**config.mk**
```make
export PLATFORM = ihp-sg13g2
export DESIGN_NAME = pixel_packer_flat
export DESIGN_NICKNAME = d
export VERILOG_FILES = /design/src/rtl/pixel_packer_if.sv /design/src/rtl/pixel_packer.sv /design/src/flat_wrapper.sv
export SDC_FILE = /design/constraint.sdc
export NUM_CORES = 1
export LEC_CHECK = 0
export CORE_UTILIZATION = 55
export CTS_CLUSTER_SIZE = 8
export DETAILED_ROUTE_END_ITERATION = 6
export DONT_BUFFER_PORTS = 1
export GPL_TIMING_DRIVEN = 0
export HOLD_SLACK_MARGIN = 0.05
export PLACE_DENSITY = 0.83
export SLEW_MARGIN = 30
export SYNTH_ARGS = -nofsm -noshare
export SYNTH_HDL_FRONTEND = slang
export SYNTH_SLANG_ARGS = --single-unit
```
**constraint.sdc**
```tcl
create_clock -name clk -period 3.21 [get_ports clk]
set_input_delay 0.321 -clock clk [delete_from_list [all_inputs] [get_ports clk]]
set_output_delay 0.321 -clock clk [all_outputs]
set_load 0.1 [all_outputs]
```
**src/rtl/pixel_packer_if.sv**
```systemverilog
// rtl/pixel_packer_if.sv - pixel stream, control and memory write-port bundle for pixel_packer
//
// Purpose: groups the pixel handshake, flush/done control, oob flag and the
//   image-memory write port into one interface.
// Ports (signals):
//   in_valid/in_ready  pixel handshake; x, y, pixel carry the offered pixel
//   flush / done       end-of-frame commit request and its completion pulse
//   oob                sticky out-of-range flag
//   wraddress/data/wren  memory write port
//   clear / clear_busy frame clear request and busy flag (PIXEL_PACKER_CLEAR_EN only)
// Modports: master = pixel source / host, slave = pixel_packer.
interface pixel_packer_if #(
  parameter int ADDR_W = 16
);
  logic              in_valid;
  logic              in_ready;
  logic [9:0]        x;
  logic [9:0]        y;
  logic              pixel;
  logic              flush;
  logic              done;
  logic              oob;
  logic [ADDR_W-1:0] wraddress;
  logic [7:0]        data;
  logic              wren;
`ifdef PIXEL_PACKER_CLEAR_EN
  logic              clear;
  logic              clear_busy;
`endif

  modport master (
    output in_valid, x, y, pixel, flush,
`ifdef PIXEL_PACKER_CLEAR_EN
    output clear,
    input  clear_busy,
`endif
    input  in_ready, done, oob, wraddress, data, wren
  );

  modport slave (
    input  in_valid, x, y, pixel, flush,
`ifdef PIXEL_PACKER_CLEAR_EN
    input  clear,
    output clear_busy,
`endif
    output in_ready, done, oob, wraddress, data, wren
  );
endinterface

```
**src/rtl/pixel_packer.sv**
```systemverilog
// rtl/pixel_packer.sv - packs a 1-bpp pixel stream into bytes of the dual-port image memory
//
// Purpose: accumulates binary pixels (x, y, pixel) into bytes at
//   address = y*BYTES_PER_ROW + x/8, bit x%8, and issues at most one memory write
//   per byte (overwrite, no read-modify-write).
// Ports:
//   clk, reset    clock, synchronous active-high reset
//   bus (slave)   pixel handshake, flush/done, oob, memory write port
// Optional feature: define PIXEL_PACKER_CLEAR_EN to add the clear input and
//   clear_busy output, which zero the whole frame one byte per cycle.
module pixel_packer #(
  parameter int WIDTH         = 640,
  parameter int HEIGHT        = 480,
  parameter int BYTES_PER_ROW = WIDTH / 8,
  parameter int ADDR_W        = 16
) (
  input  logic         clk,
  input  logic         reset,
  pixel_packer_if.slave bus
);

  typedef enum logic [2:0] {
    S_IDLE   = 3'd0,
    S_STREAM = 3'd1,
    S_DRAIN  = 3'd2,
`ifdef PIXEL_PACKER_CLEAR_EN
    S_CLEAR  = 3'd4,
`endif
    S_FLUSH  = 3'd3
  } state_t;

  localparam logic [9:0]  WIDTH_L  = 10'(WIDTH);
  localparam logic [9:0]  HEIGHT_L = 10'(HEIGHT);
  localparam logic [16:0] STRIDE   = 17'(BYTES_PER_ROW);
`ifdef PIXEL_PACKER_CLEAR_EN
  localparam logic [16:0] LAST_ADDR = 17'(BYTES_PER_ROW * HEIGHT - 1);
`endif

  state_t            state_q, state_d;
  logic [16:0]       acc_addr_q, acc_addr_d;
  logic [7:0]        acc_data_q, acc_data_d;
  logic              acc_live_q, acc_live_d;
  logic              flush_pend_q, flush_pend_d;
  logic              wren_q, wren_d;
  logic [ADDR_W-1:0] wraddress_q, wraddress_d;
  logic [7:0]        data_q, data_d;
  logic              done_q, done_d;
  logic              oob_q, oob_d;
`ifdef PIXEL_PACKER_CLEAR_EN
  logic [16:0]       clr_addr_q, clr_addr_d;
  logic              clear_busy_q, clear_busy_d;
`endif

  logic        run, in_ready, accept, in_range, pix_ok, pix_oob, same, flush_now;
  logic        old_c, new_c;
  logic [16:0] pix_addr;
  logic [2:0]  pix_bit;
  logic [16:0] m_addr;
  logic [7:0]  m_data;
  logic        m_live;

  assign run       = (state_q == S_IDLE) || (state_q == S_STREAM);
  assign in_ready  = run && !reset;
  assign accept    = bus.in_valid && in_ready;
  assign in_range  = (bus.x < WIDTH_L) && (bus.y < HEIGHT_L);
  assign pix_ok    = accept && in_range;
  assign pix_oob   = accept && !in_range;
  assign pix_addr  = 17'(bus.y) * STRIDE + 17'(bus.x[9:3]);
  assign pix_bit   = bus.x[2:0];
  assign same      = acc_live_q && (pix_addr == acc_addr_q);
  assign flush_now = run && bus.flush;

  // Accumulator as it stands after merging this cycle's pixel.
  always_comb begin
    m_addr = acc_addr_q;
    m_data = acc_data_q;
    m_live = acc_live_q;
    if (pix_ok) begin
      m_addr = pix_addr;
      if (!same) m_data = 8'h00;
      m_data[pix_bit] = bus.pixel;
      m_live = 1'b1;
    end
  end

  // old_c: the previous byte is displaced; new_c: the merged byte must go out now.
  // Both at once is the double commit that needs S_DRAIN.
  assign old_c = pix_ok && acc_live_q && !same;
  assign new_c = m_live && ((pix_ok && pix_bit == 3'd7) || flush_now);

  always_ff @(posedge clk) begin
    if (reset) begin
      state_q      <= S_IDLE;
      acc_addr_q   <= '0;
      acc_data_q   <= '0;
      acc_live_q   <= 1'b0;
      flush_pend_q <= 1'b0;
      wren_q       <= 1'b0;
      wraddress_q  <= '0;
      data_q       <= '0;
      done_q       <= 1'b0;
      oob_q        <= 1'b0;
`ifdef PIXEL_PACKER_CLEAR_EN
      clr_addr_q   <= '0;
      clear_busy_q <= 1'b0;
`endif
    end else begin
      state_q      <= state_d;
      acc_addr_q   <= acc_addr_d;
      acc_data_q   <= acc_data_d;
      acc_live_q   <= acc_live_d;
      flush_pend_q <= flush_pend_d;
      wren_q       <= wren_d;
      wraddress_q  <= wraddress_d;
      data_q       <= data_d;
      done_q       <= done_d;
      oob_q        <= oob_d;
`ifdef PIXEL_PACKER_CLEAR_EN
      clr_addr_q   <= clr_addr_d;
      clear_busy_q <= clear_busy_d;
`endif
    end
  end

  always_comb begin
    state_d = state_q;
    case (state_q)
      S_IDLE, S_STREAM: begin
        if (flush_now) begin
          if (old_c && new_c)     state_d = S_DRAIN;
          else if (old_c || new_c) state_d = S_FLUSH;
          else                    state_d = S_IDLE;
        end else if (old_c && new_c) begin
          state_d = S_DRAIN;
        end else if (accept) begin
          state_d = S_STREAM;
        end
      end
      S_DRAIN: state_d = (flush_pend_q || bus.flush) ? S_FLUSH : S_STREAM;
      S_FLUSH: state_d = S_IDLE;
`ifdef PIXEL_PACKER_CLEAR_EN
      S_CLEAR: if (clr_addr_q == LAST_ADDR) state_d = S_FLUSH;
`endif
      default: state_d = S_IDLE;
    endcase
`ifdef PIXEL_PACKER_CLEAR_EN
    if (bus.clear) state_d = S_CLEAR;
`endif
  end

  always_comb begin
    acc_addr_d   = acc_addr_q;
    acc_data_d   = acc_data_q;
    acc_live_d   = acc_live_q;
    flush_pend_d = flush_pend_q;
    wren_d       = 1'b0;
    wraddress_d  = wraddress_q;
    data_d       = data_q;
    done_d       = 1'b0;
    oob_d        = oob_q | pix_oob;
`ifdef PIXEL_PACKER_CLEAR_EN
    clr_addr_d   = clr_addr_q;
    clear_busy_d = clear_busy_q;
`endif
    case (state_q)
      S_IDLE, S_STREAM: begin
        acc_addr_d = m_addr;
        acc_data_d = m_data;
        acc_live_d = m_live;
        if (old_c) begin
          wren_d      = 1'b1;
          wraddress_d = acc_addr_q[ADDR_W-1:0];
          data_d      = acc_data_q;
          // A second commit stays in the accumulator for S_DRAIN.
          if (new_c) flush_pend_d = flush_now;
        end else if (new_c) begin
          wren_d      = 1'b1;
          wraddress_d = m_addr[ADDR_W-1:0];
          data_d      = m_data;
          acc_live_d  = 1'b0;
        end
        if (flush_now && !old_c && !new_c) done_d = 1'b1;
      end
      S_DRAIN: begin
        wren_d       = 1'b1;
        wraddress_d  = acc_addr_q[ADDR_W-1:0];
        data_d       = acc_data_q;
        acc_live_d   = 1'b0;
        flush_pend_d = 1'b0;
      end
      S_FLUSH: begin
        // The final write is on the port this cycle; done follows it.
        done_d = 1'b1;
`ifdef PIXEL_PACKER_CLEAR_EN
        clear_busy_d = 1'b0;
`endif
      end
`ifdef PIXEL_PACKER_CLEAR_EN
      S_CLEAR: begin
        wren_d      = 1'b1;
        wraddress_d = clr_addr_q[ADDR_W-1:0];
        data_d      = 8'h00;
        clr_addr_d  = clr_addr_q + 17'd1;
      end
`endif
      default: ;
    endcase
`ifdef PIXEL_PACKER_CLEAR_EN
    if (bus.clear) begin
      acc_live_d   = 1'b0;
      flush_pend_d = 1'b0;
      wren_d       = 1'b0;
      done_d       = 1'b0;
      clr_addr_d   = '0;
      clear_busy_d = 1'b1;
    end
`endif
  end

  assign bus.in_ready  = in_ready;
  assign bus.wren      = wren_q;
  assign bus.wraddress = wraddress_q;
  assign bus.data      = data_q;
  assign bus.done      = done_q;
  assign bus.oob       = oob_q;
`ifdef PIXEL_PACKER_CLEAR_EN
  assign bus.clear_busy = clear_busy_q;
`endif

endmodule
```
**src/flat_wrapper.sv**
```systemverilog
// flat-port wrapper written by rule: the top's interface ports become plain ports
module pixel_packer_flat 
#(
  parameter int WIDTH         = 640,
  parameter int HEIGHT        = 480,
  parameter int BYTES_PER_ROW = WIDTH / 8,
  parameter int ADDR_W        = 16
)
  (clk, reset, bus_in_valid, bus_x, bus_y, bus_pixel, bus_flush, bus_in_ready, bus_done, bus_oob, bus_wraddress, bus_data, bus_wren);
  pixel_packer_if #(.ADDR_W(ADDR_W)) bus_i ();
  input  logic clk;
  input  logic reset;
  input wire logic [$bits(bus_i.in_valid)-1:0] bus_in_valid;
  input wire logic [$bits(bus_i.x)-1:0] bus_x;
  input wire logic [$bits(bus_i.y)-1:0] bus_y;
  input wire logic [$bits(bus_i.pixel)-1:0] bus_pixel;
  input wire logic [$bits(bus_i.flush)-1:0] bus_flush;
  output wire logic [$bits(bus_i.in_ready)-1:0] bus_in_ready;
  output wire logic [$bits(bus_i.done)-1:0] bus_done;
  output wire logic [$bits(bus_i.oob)-1:0] bus_oob;
  output wire logic [$bits(bus_i.wraddress)-1:0] bus_wraddress;
  output wire logic [$bits(bus_i.data)-1:0] bus_data;
  output wire logic [$bits(bus_i.wren)-1:0] bus_wren;
  assign bus_i.in_valid = bus_in_valid;
  assign bus_i.x = bus_x;
  assign bus_i.y = bus_y;
  assign bus_i.pixel = bus_pixel;
  assign bus_i.flush = bus_flush;
  assign bus_in_ready = bus_i.in_ready;
  assign bus_done = bus_i.done;
  assign bus_oob = bus_i.oob;
  assign bus_wraddress = bus_i.wraddress;
  assign bus_data = bus_i.data;
  assign bus_wren = bus_i.wren;
  pixel_packer #(.WIDTH(WIDTH), .HEIGHT(HEIGHT), .BYTES_PER_ROW(BYTES_PER_ROW), .ADDR_W(ADDR_W)) u_core (.clk(clk), .reset(reset), .bus(bus_i));
endmodule
```
==> results of run 1 <==
how the worst min path moves through the flow:
stage | start | endpoint | depth (start not counted)
2_1_floorplan | u_core.acc_data_q[4] | u_core.acc_data_q[4] | 2
3_3_place_gp | u_core.acc_data_q[4] | u_core.acc_data_q[4] | 2
3_5_place_dp | u_core.acc_data_q[4] | u_core.acc_data_q[4] | 2
4_1_cts | bus_x[3] | u_core.acc_addr_q[0] | 2
5_1_grt | bus_x[3] | u_core.acc_addr_q[0] | 2
6_report | bus_x[3] | u_core.acc_addr_q[0] | 2
through the flow:
step / setup WS [ps] / hold slack [ps] / total power, W / utilization, % / instance area (sq um)
6_report: 177 / 200 / 0.00154 / 63.8 / 9040
5_1_grt: -15.4 / 168 / 0.00160 / 63.8 / 9040
4_1_cts: 25.4 / 186 / 0.00153 / 63.2 / 8950
3_5_place_dp: -454 / 281 / 0.00128 / 62.0 / 8780
3_3_place_gp: 336 / 278 / 0.00126 / 60.1 / 8520
2_1_floorplan: 676 / 265 / 0.00122 / - / 8520
flip-flops by register name (all words and copies together), names as in the netlist:
signal,flops
u_core.bus.oob,1
u_core.bus.wraddress,16
u_core.state_q,2
u_core.acc_addr_q,17
u_core.acc_live_q,1
u_core.bus.done,1
u_core.acc_data_q,8
u_core.flush_pend_q,1
u_core.bus.wren,1
u_core.bus.data,8
cell type report:
cell class	count	area, sq um
fill	776	5130
tie	56	406
multi-input combinational	462	4700
sequential	56	2740
timing repair buffer	50	385
clock buffer	9	131
buffer	56	517
inverter	29	158
power breakdown:
group          internal [W]  switching, W  total [W]
clock              0.000104      0.000145   0.000249
combinational      0.000110      0.000172   0.000282
sequential         0.000964     0.0000442    0.00101
total               0.00118      0.000361    0.00154
cells in the final DEF (no fill, tap or decap), drive strengths merged:
master	Yosys	final
buf	56	115
nor2	62	62
o21ai	59	59
dfrbpq	56	56
tiehi	1	56
a21oi	46	46
nand2	45	45
xnor2	33	33
inv	29	29
nor3	29	29
and2	27	27
a221oi	25	25
nor2b	23	23
mux2	18	18
nand3	15	15
nand2b	13	13
a21o	13	13
nand4	11	11
xor2	11	11
or2	6	6
a22oi	6	6
or3	5	5
and3	5	5
nand3b	5	5
nor4	4	4
and4	1	1
critical path: stages:
cell      delay (ps)
buf_4             60
buf_1            140
nor2b_1          120
a22oi_1          210
o21ai_1          130
buf_2            120
a221oi_1         140
buf_2            130
mux2_2           220
xnor2_1          170
nand4_1          150
mux2_1           210
and2_1           100
buf_4             90
o21ai_1           90
buf_2            140
buf_8            100
buf_4            130
buf_8             90
buf_2            130
nor2_1            70
nor3_2            80
kinds of logic (layout without fill, tap and decap cells):
logic type | after synthesis | in the layout | synth area share, %
other cells | 1 | 56 | 0.0893
flops | 56 | 56 | 33.8
simple gates | 251 | 251 | 26.9
xor+xnor | 44 | 44 | 7.86
mux | 18 | 18 | 4.07
compound gates | 149 | 149 | 19.0
buf+inv | 85 | 144 | 8.29
cells in the mapped netlist (15+ instances only):
master / number / area, sq um
a21oi_1: 46 / 417
a221oi_1: 25 / 363
and2_1: 27 / 245
buf_1: 43 / 312
dfrbpq_1: 56 / 2740
inv_1: 29 / 158
mux2_1: 16 / 290
nand2_1: 44 / 319
nand3_1: 15 / 136
nor2_1: 62 / 450
nor2b_1: 22 / 200
nor3_1: 28 / 254
o21ai_1: 59 / 535
xnor2_1: 33 / 479
per-layer routing:
metal   part of all wire [%]  up-vias
Metal2                    47     2081
Metal3                    45      279
Metal5                  0.26        -
Metal4                   8.1        9
Metal1                     -     2289
what timing repair did:
item,in CTS,in global routing
gates resized for setup,1,7
endpoints found under the hold margin,0,0
setup endpoints to repair,10,20
pin swaps,3,9
cloned,0,0
setup buffers,5,9
==> flow_metrics.tcl, run 1 <==
set metrics [dict create \
    status "finished, final reports clean" \
    vias_per_cell 6.49 \
    timing.fmax_mhz 330 \
    p_leak_nw 354 \
    clkTransAtPathRegs_ps 50 \
    design.die.area_sq_mm 0.0245 \
    antenna_found_initial 0 \
    cap_violations 0 \
    start_util_pct 57.3 \
    clock_latency_ps 240 \
    drv_fanout 0 \
    wl_metal3_mm 8.15 \
    cts_root_buf "buf_4" \
    vdd_drop_max_uv 3140 \
    finalHoldViolCount 0 \
    seq_area_frac_synth_pct 33.8 \
    die_h_um 157 \
    cts_buffers 9 \
    worstSetupStartpoint "bus_y[5]" \
    grt_usage_pct 10.2 \
    r2r_slack_ps 880 \
    top_usage_layer "Metal2" \
    metal3_usage_pct 16.3 \
    min_period_over_period_pct 94.5 \
    critPathMaxFanout 8 \
    hpwl_mm 14.5 \
    drc 0 \
    first_pass_iters 5 \
    grt_pass1_wl_mm 28.9 \
    r2r-end "u_core.bus.wraddress[10]" \
    syn_avg_cell_area_sq_um 13.4 \
    ys_seq_elements 56 \
    yosysWarningCount 1 \
    use_metal4_pct 0.691 \
    crit_type "input pin to register" \
    drive_above_1_share_pct 5.15 \
    num_vias 4658 \
    ys.flop_type "dfrbpq_1" \
    postCtsHoldBufs 0 \
    period_needed_ps 3030 \
    reg2reg_from "u_core.acc_addr_q[4]" \
    required_ps 3320 \
    tns_ps 0 \
    std_cell_rows 31 \
    slew_headroom_pct 66.4 \
    areaGrowthSynthToFinish_pct 11.3 \
    final_antenna_net_count 0 \
    ff2ff_path_depth 16 \
    taps 0 \
    worstPathArrival_ps 3150 \
    cts.sinks 56 \
    startpoint_type "input pin" \
    grt_pass1_vias 4477 \
    cts_tree "built" \
    stdcell_count 718 \
    wl_metal4_mm 1.48 \
    synth.cell_area_sq_mm 0.00812 \
    fin_nets 745 \
    drt_iter0_markers 451 \
    crit_end "u_core.bus.wraddress[10]" \
    hold_class "input pin to register" \
    post_drt_wl_per_cell_um 25.4 \
    finalSetupViolations 0 \
    clock-skew-final_ps 8.72 \
    slew_violations 0 \
    grt_max_degree 9 \
    ios 53 \
    die_x_um 157 \
    overflow 0 \
    htreeDepth 3 \
    num_antenna_cells 0 \
    ctsLongestPathBuffers 2 \
    gr-usage-metal2_pct 25.0 \
    yosysUniqueCellTypes 33 \
    worstMarginPinSlew_ps 842 \
    drt-total-wl_mm 18.2 \
    syn_inst 604 \
    numPortBuffers 0 \
    dp_cells 695 \
    cp-end-kind "register" \
    wl_metal2_mm 8.57 \
    gp_congestion 0.477 \
    core_sq_mm 0.0142 \
    power.density_mw_per_mm2 170 \
]
Power figures use the tool's default switching activity.
==> run 2, diff against run 1 <==
--- a/config.mk
+++ b/config.mk
@@ -12,7 +12,8 @@
 export GPL_TIMING_DRIVEN = 0
 export HOLD_SLACK_MARGIN = 0.05
 export PLACE_DENSITY = 0.83
-export SLEW_MARGIN = 30
+export REMOVE_ABC_BUFFERS = 1
+export SLEW_MARGIN = 20
 export SYNTH_ARGS = -nofsm -noshare
 export SYNTH_HDL_FRONTEND = slang
 export SYNTH_SLANG_ARGS = --single-unit
==> flow_metrics.tcl, run 2 (synthesized netlist as in run 1, its figures left out) <==
set metrics [dict create \
    p_clk_share_pct 16.9 \
    drv_fanout 0 \
    numPortBuffers 0 \
    hpwl_mm 12.2 \
    first_pass_iters 5 \
    final_common_cell "nor2_1" \
    status "finished, final reports clean" \
    core_sq_mm 0.0142 \
    design.die.area_sq_mm 0.0245 \
    finalSetupViolations 0 \
    fin_nets 672 \
    final_antenna_net_count 0 \
    antenna_found_initial 0 \
    cts_root_buf "buf_4" \
    whs_ps 143 \
    drive_above_1_share_pct 2.95 \
    ctsLongestPathBuffers 2 \
    min_period_over_period_pct 92.3 \
    slew_headroom_pct 66.5 \
    htreeDepth 3 \
    finish.instance_area_sq_mm 0.00839 \
    crit_slowest_cell "mux2_2" \
    power_switching_w 0.000321 \
    cp-end-kind "register" \
    clock_latency_ps 240 \
    power.density_mw_per_mm2 176 \
    p_int_w 0.00116 \
    num_antenna_cells 0 \
    largest_reg_flops 17 \
    finalHoldViolCount 0 \
    wl_metal2_mm 8.63 \
    crit_chain "or2_1, a22oi_1, o21ai_1, a221oi_1, buf_2, mux2_2, xnor2_1, nand4_1, mux2_1, and2_1, o21ai_1, buf_2, buf_2, buf_2, o21ai_1, buf_1, a221oi_1" \
    drc 0 \
    timing.fmax_mhz 338 \
    gp_congestion 0.481 \
    die_x_um 157 \
    postCtsHoldBufs 0 \
    overflow 0 \
    grt_usage_pct 8.94 \
    cap_violations 0 \
    place_area_sq_mm 0.00820 \
    p_seq_share_pct 68.2 \
    worstMarginPinSlew_ps 840 \
    vdd_drop_max_uv 2360 \
    die_h_um 157 \
    worstPathArrival_ps 3060 \
    rsz0062_at_grt "false" \
    final_core_util_pct 59.2 \
    post_drt_wl_per_cell_um 24.9 \
    crit_top_cell "buf_2" \
    swShare_pct 21.7 \
    num_vias 4211 \
    drt-total-wl_mm 16.0 \
    required_ps 3300 \
    cts.sinks 56 \
    clkTransAtPathRegs_ps 50 \
    top_register "u_core.acc_addr_q" \
    wl_metal3_mm 6.73 \
    startpoint_type "input pin" \
    hold_class "input pin to register" \
    clock-skew-final_ps 10.0 \
    cp_num_buf_inv 5 \
    cts_tree "built" \
    grt_pass1_wl_mm 25.7 \
    p_leak_nw 389 \
    wl_metal4_um 666 \
    cts_buffers 9 \
    taps 0 \
    layout_common_cells "62 x nor2_1, 59 x o21ai_1, 56 x dfrbpq_1, 56 x tiehi, 46 x a21oi_1" \
    cp_top_family "compound AO/OA/AOI/OAI gates" \
    slew_violations 0 \
    drt_iter0_markers 418 \
    crit_type "input pin to register" \
    grt_pass1_vias 4054 \
    std_cell_rows 31 \
    power_frac_comb_pct 14.9 \
    grt_max_degree 63 \
    period_needed_ps 2960 \
    areaGrowthSynthToFinish_pct 3.24 \
    start_util_pct 57.3 \
    critPathMaxStageDelay_ps 210 \
    vias_per_cell 6.53 \
    routed.top_layer "Metal5" \
    critPathMaxFanout 16 \
    ios 53 \
]
run 2: changes by cell type in the layout (fill, tap and decap cells not counted), sizes merged:
cell / previous run / this run
buf: 115 / 42
run 2: stage by stage:
stage | setup TNS, ps | total power [W] | cells | setup slack (ps)
3_3_place_gp | -40510 | 0.00122 | 603 | -1890
4_1_cts | 0 | 0.00148 | 643 | 18.3
3_5_place_dp | -3130 | 0.00123 | 629 | -369
6_report | 0 | 0.00148 | 645 | 248
2_1_floorplan | -4500 | 0.00119 | 603 | -389
5_1_grt | 0 | 0.00153 | 645 | 12.8
run 2: power groups by stage:
stage | sequential, W | combinational (W) | clock [W]
global placement | 0.00102 | 0.000198 | 0
floorplan | 0.00102 | 0.000169 | 0
CTS | 0.00101 | 0.000215 | 0.000259
detailed placement | 0.00102 | 0.000211 | 0
finish | 0.00101 | 0.000220 | 0.000251
global route | 0.00101 | 0.000244 | 0.000283
run 2: worst paths after layout:
check / from / endpoint / slack [ps] / cells after the start
setup / recovery: bus_y[1] / u_core.bus.wraddress[5] / 250 / 17
hold / removal: reset / u_core.bus.data[1] / 140 / 1
setup reg to reg: u_core.state_q[1] / u_core.bus.wraddress[5] / 650 / 13
hold reg to reg: u_core.acc_addr_q[16] / u_core.acc_addr_q[16] / 310 / 2
run 2: area by class of cell:
| class | count | area [sq um] |
|---|---|---|
| multi-input cells | 462 | 4700 |
| clock buffers | 9 | 131 |
| inverters | 29 | 158 |
| fillers | 802 | 5790 |
| repair buffers | 33 | 249 |
| tie cells | 56 | 406 |
| flip-flops and latches | 56 | 2740 |
run 2: repair_timing:
action,CTS,global route
gates cloned,0,0
endpoints found under the setup margin,8,10
setup buffers,5,2
resized for setup,0,3
pin swaps,3,2
run 2: metal layers:
metal   vias to the layer above  GRT usage (%)
Metal1                     2134              -
Metal2                     1921           23.7
Metal3                      154           13.0
Metal4                        2          0.224
Metal5                        -              0
==> run 3, diff against run 2 <==
--- a/config.mk
+++ b/config.mk
@@ -11,7 +11,7 @@
 export DONT_BUFFER_PORTS = 1
 export GPL_TIMING_DRIVEN = 0
 export HOLD_SLACK_MARGIN = 0.05
-export PLACE_DENSITY = 0.83
+export PLACE_DENSITY = 0.68
 export REMOVE_ABC_BUFFERS = 1
 export SLEW_MARGIN = 20
 export SYNTH_ARGS = -nofsm -noshare
==> flow_metrics.tcl, run 3 (synthesized netlist as in run 1, its figures left out) <==
set metrics [dict create \
    design.die.area_sq_mm 0.0245 \
    numPortBuffers 0 \
    wl_metal4_um 619 \
    critPathMaxFanout 16 \
    ios 53 \
    worstPathArrival_ps 3110 \
    p_seq_share_pct 67.9 \
    vdd_drop_max_uv 3790 \
    clock-skew-final_ps 2.81 \
    finish.instance_area_sq_mm 0.00840 \
    top_register "u_core.acc_addr_q" \
    grt_usage_pct 8.84 \
    min_period_over_period_pct 94.2 \
    fin_nets 674 \
    power_switching_w 0.000326 \
    antenna_found_initial 0 \
    first_pass_iters 5 \
    cts_buffers 9 \
    layout_common_cells "62 x nor2_1, 59 x o21ai_1, 56 x dfrbpq_1, 56 x tiehi, 46 x a21oi_1" \
    largest_reg_flops 17 \
    power.density_mw_per_mm2 177 \
    cp-end-kind "register" \
    start_util_pct 57.3 \
    worstMarginPinSlew_ps 841 \
    p_leak_nw 388 \
    overflow 0 \
    vias_per_cell 6.45 \
    cts.sinks 56 \
    startpoint_type "input pin" \
    drt-total-wl_mm 15.9 \
    status "finished, final reports clean" \
    postCtsHoldBufs 0 \
    swShare_pct 22.0 \
    drc 0 \
    taps 0 \
    wl_metal2_mm 8.28 \
    cap_violations 0 \
    core_sq_mm 0.0142 \
    r2r_slack_ps 740 \
    slew_violations 0 \
    period_needed_ps 3020 \
    wl_metal3_mm 6.99 \
    htreeDepth 3 \
    grt_pass1_wl_mm 25.4 \
    post_drt_wl_per_cell_um 24.6 \
    finalHoldViolCount 0 \
    ctsLongestPathBuffers 2 \
    grt_pass1_vias 4062 \
    drv_fanout 0 \
    multiInputGateArea_sq_mm 0.00470 \
    final_antenna_net_count 0 \
    seqCellArea_sq_mm 0.00274 \
    drive_above_1_share_pct 2.63 \
    die_x_um 157 \
    finalSetupViolations 0 \
    areaGrowthSynthToFinish_pct 3.37 \
    grt_max_degree 63 \
    slew_headroom_pct 66.5 \
    clkTransAtPathRegs_ps 50 \
    std_cell_rows 31 \
    hold_class "input pin to register" \
    cts_root_buf "buf_4" \
    die_h_um 157 \
    finalPower_w 0.00148 \
    timing.fmax_mhz 331 \
    hpwl_mm 12.2 \
    drt_iter0_markers 328 \
    num_vias 4170 \
    ctsResizeCount 0 \
    p_int_w 0.00116 \
    power_frac_comb_pct 14.9 \
    gp_congestion 0.489 \
    num_antenna_cells 0 \
    fill_cells 797 \
    clock_latency_ps 230 \
    cts_tree "built" \
    place_area_sq_mm 0.00820 \
    p_clk_share_pct 17.3 \
    crit_type "input pin to register" \
    required_ps 3300 \
    final_common_cell "nor2_1" \
]
## run 3: path summary, 6_finish.rpt
kind / start / cells past startpoint / end
max: bus_y[1] / 16 / u_core.bus.wraddress[6]
min: reset / 1 / u_core.acc_addr_q[14]
max reg2reg: u_core.acc_addr_q[0] / 12 / u_core.bus.wraddress[6]
min reg2reg: u_core.acc_addr_q[16] / 2 / u_core.acc_addr_q[16]
## run 3: through the flow
stage	hold WS, ps	std cells	util (%)	setup TNS, ps	setup WS [ps]
2_1_floorplan	264	603	-	-4500	-389
3_3_place_gp	279	603	56.5	-42050	-1980
3_5_place_dp	290	630	57.9	-1960	-256
4_1_cts	152	642	59.0	0	13.9
5_1_grt	141	647	59.2	-14.4	-14.4
6_report	142	647	59.2	0	185
## run 3: cell type report
type | instances | area share [%]
timing repair buffer | 35 | 3.09
tie | 56 | 4.84
sequential | 56 | 32.7
clock buffer | 9 | 1.56
multi-input combinational | 462 | 56.0
inverter | 29 | 1.88
## run 3: repair_timing
item / 4_1_cts / 5_1_grt
setup buffers: 3 / 5
pin swaps: 1 / 3
setup endpoints to repair: 2 / 8
## run 3: metal layers
layer   vias up  global-route usage [%]  part of all wire [%]
Metal3      122                    13.7                    44
Metal2     1904                    22.6                    52
Metal5        -                       0                 0.013
Metal4        2                       0                   3.9
Metal1     2142                       -                     -
## run 3: worst max-delay path, cell delays in order
cell	delay [ps]
or2_1	120
a22oi_1	210
o21ai_1	190
a221oi_1	160
buf_2	120
mux2_2	220
xnor2_1	160
nand4_1	150
mux2_1	190
and2_1	170
o21ai_1	150
buf_1	160
buf_1	230
o21ai_1	150
buf_1	210
a221oi_1	200
## run 3: power groups by stage
stage | logic (W) | registers, W | clock network [W]
CTS | 0.000217 | 0.00101 | 0.000271
floorplan | 0.000169 | 0.00102 | 0
detailed placement | 0.000212 | 0.00102 | 0
finish | 0.000221 | 0.00101 | 0.000256
global placement | 0.000202 | 0.00102 | 0
global route | 0.000246 | 0.00101 | 0.000293
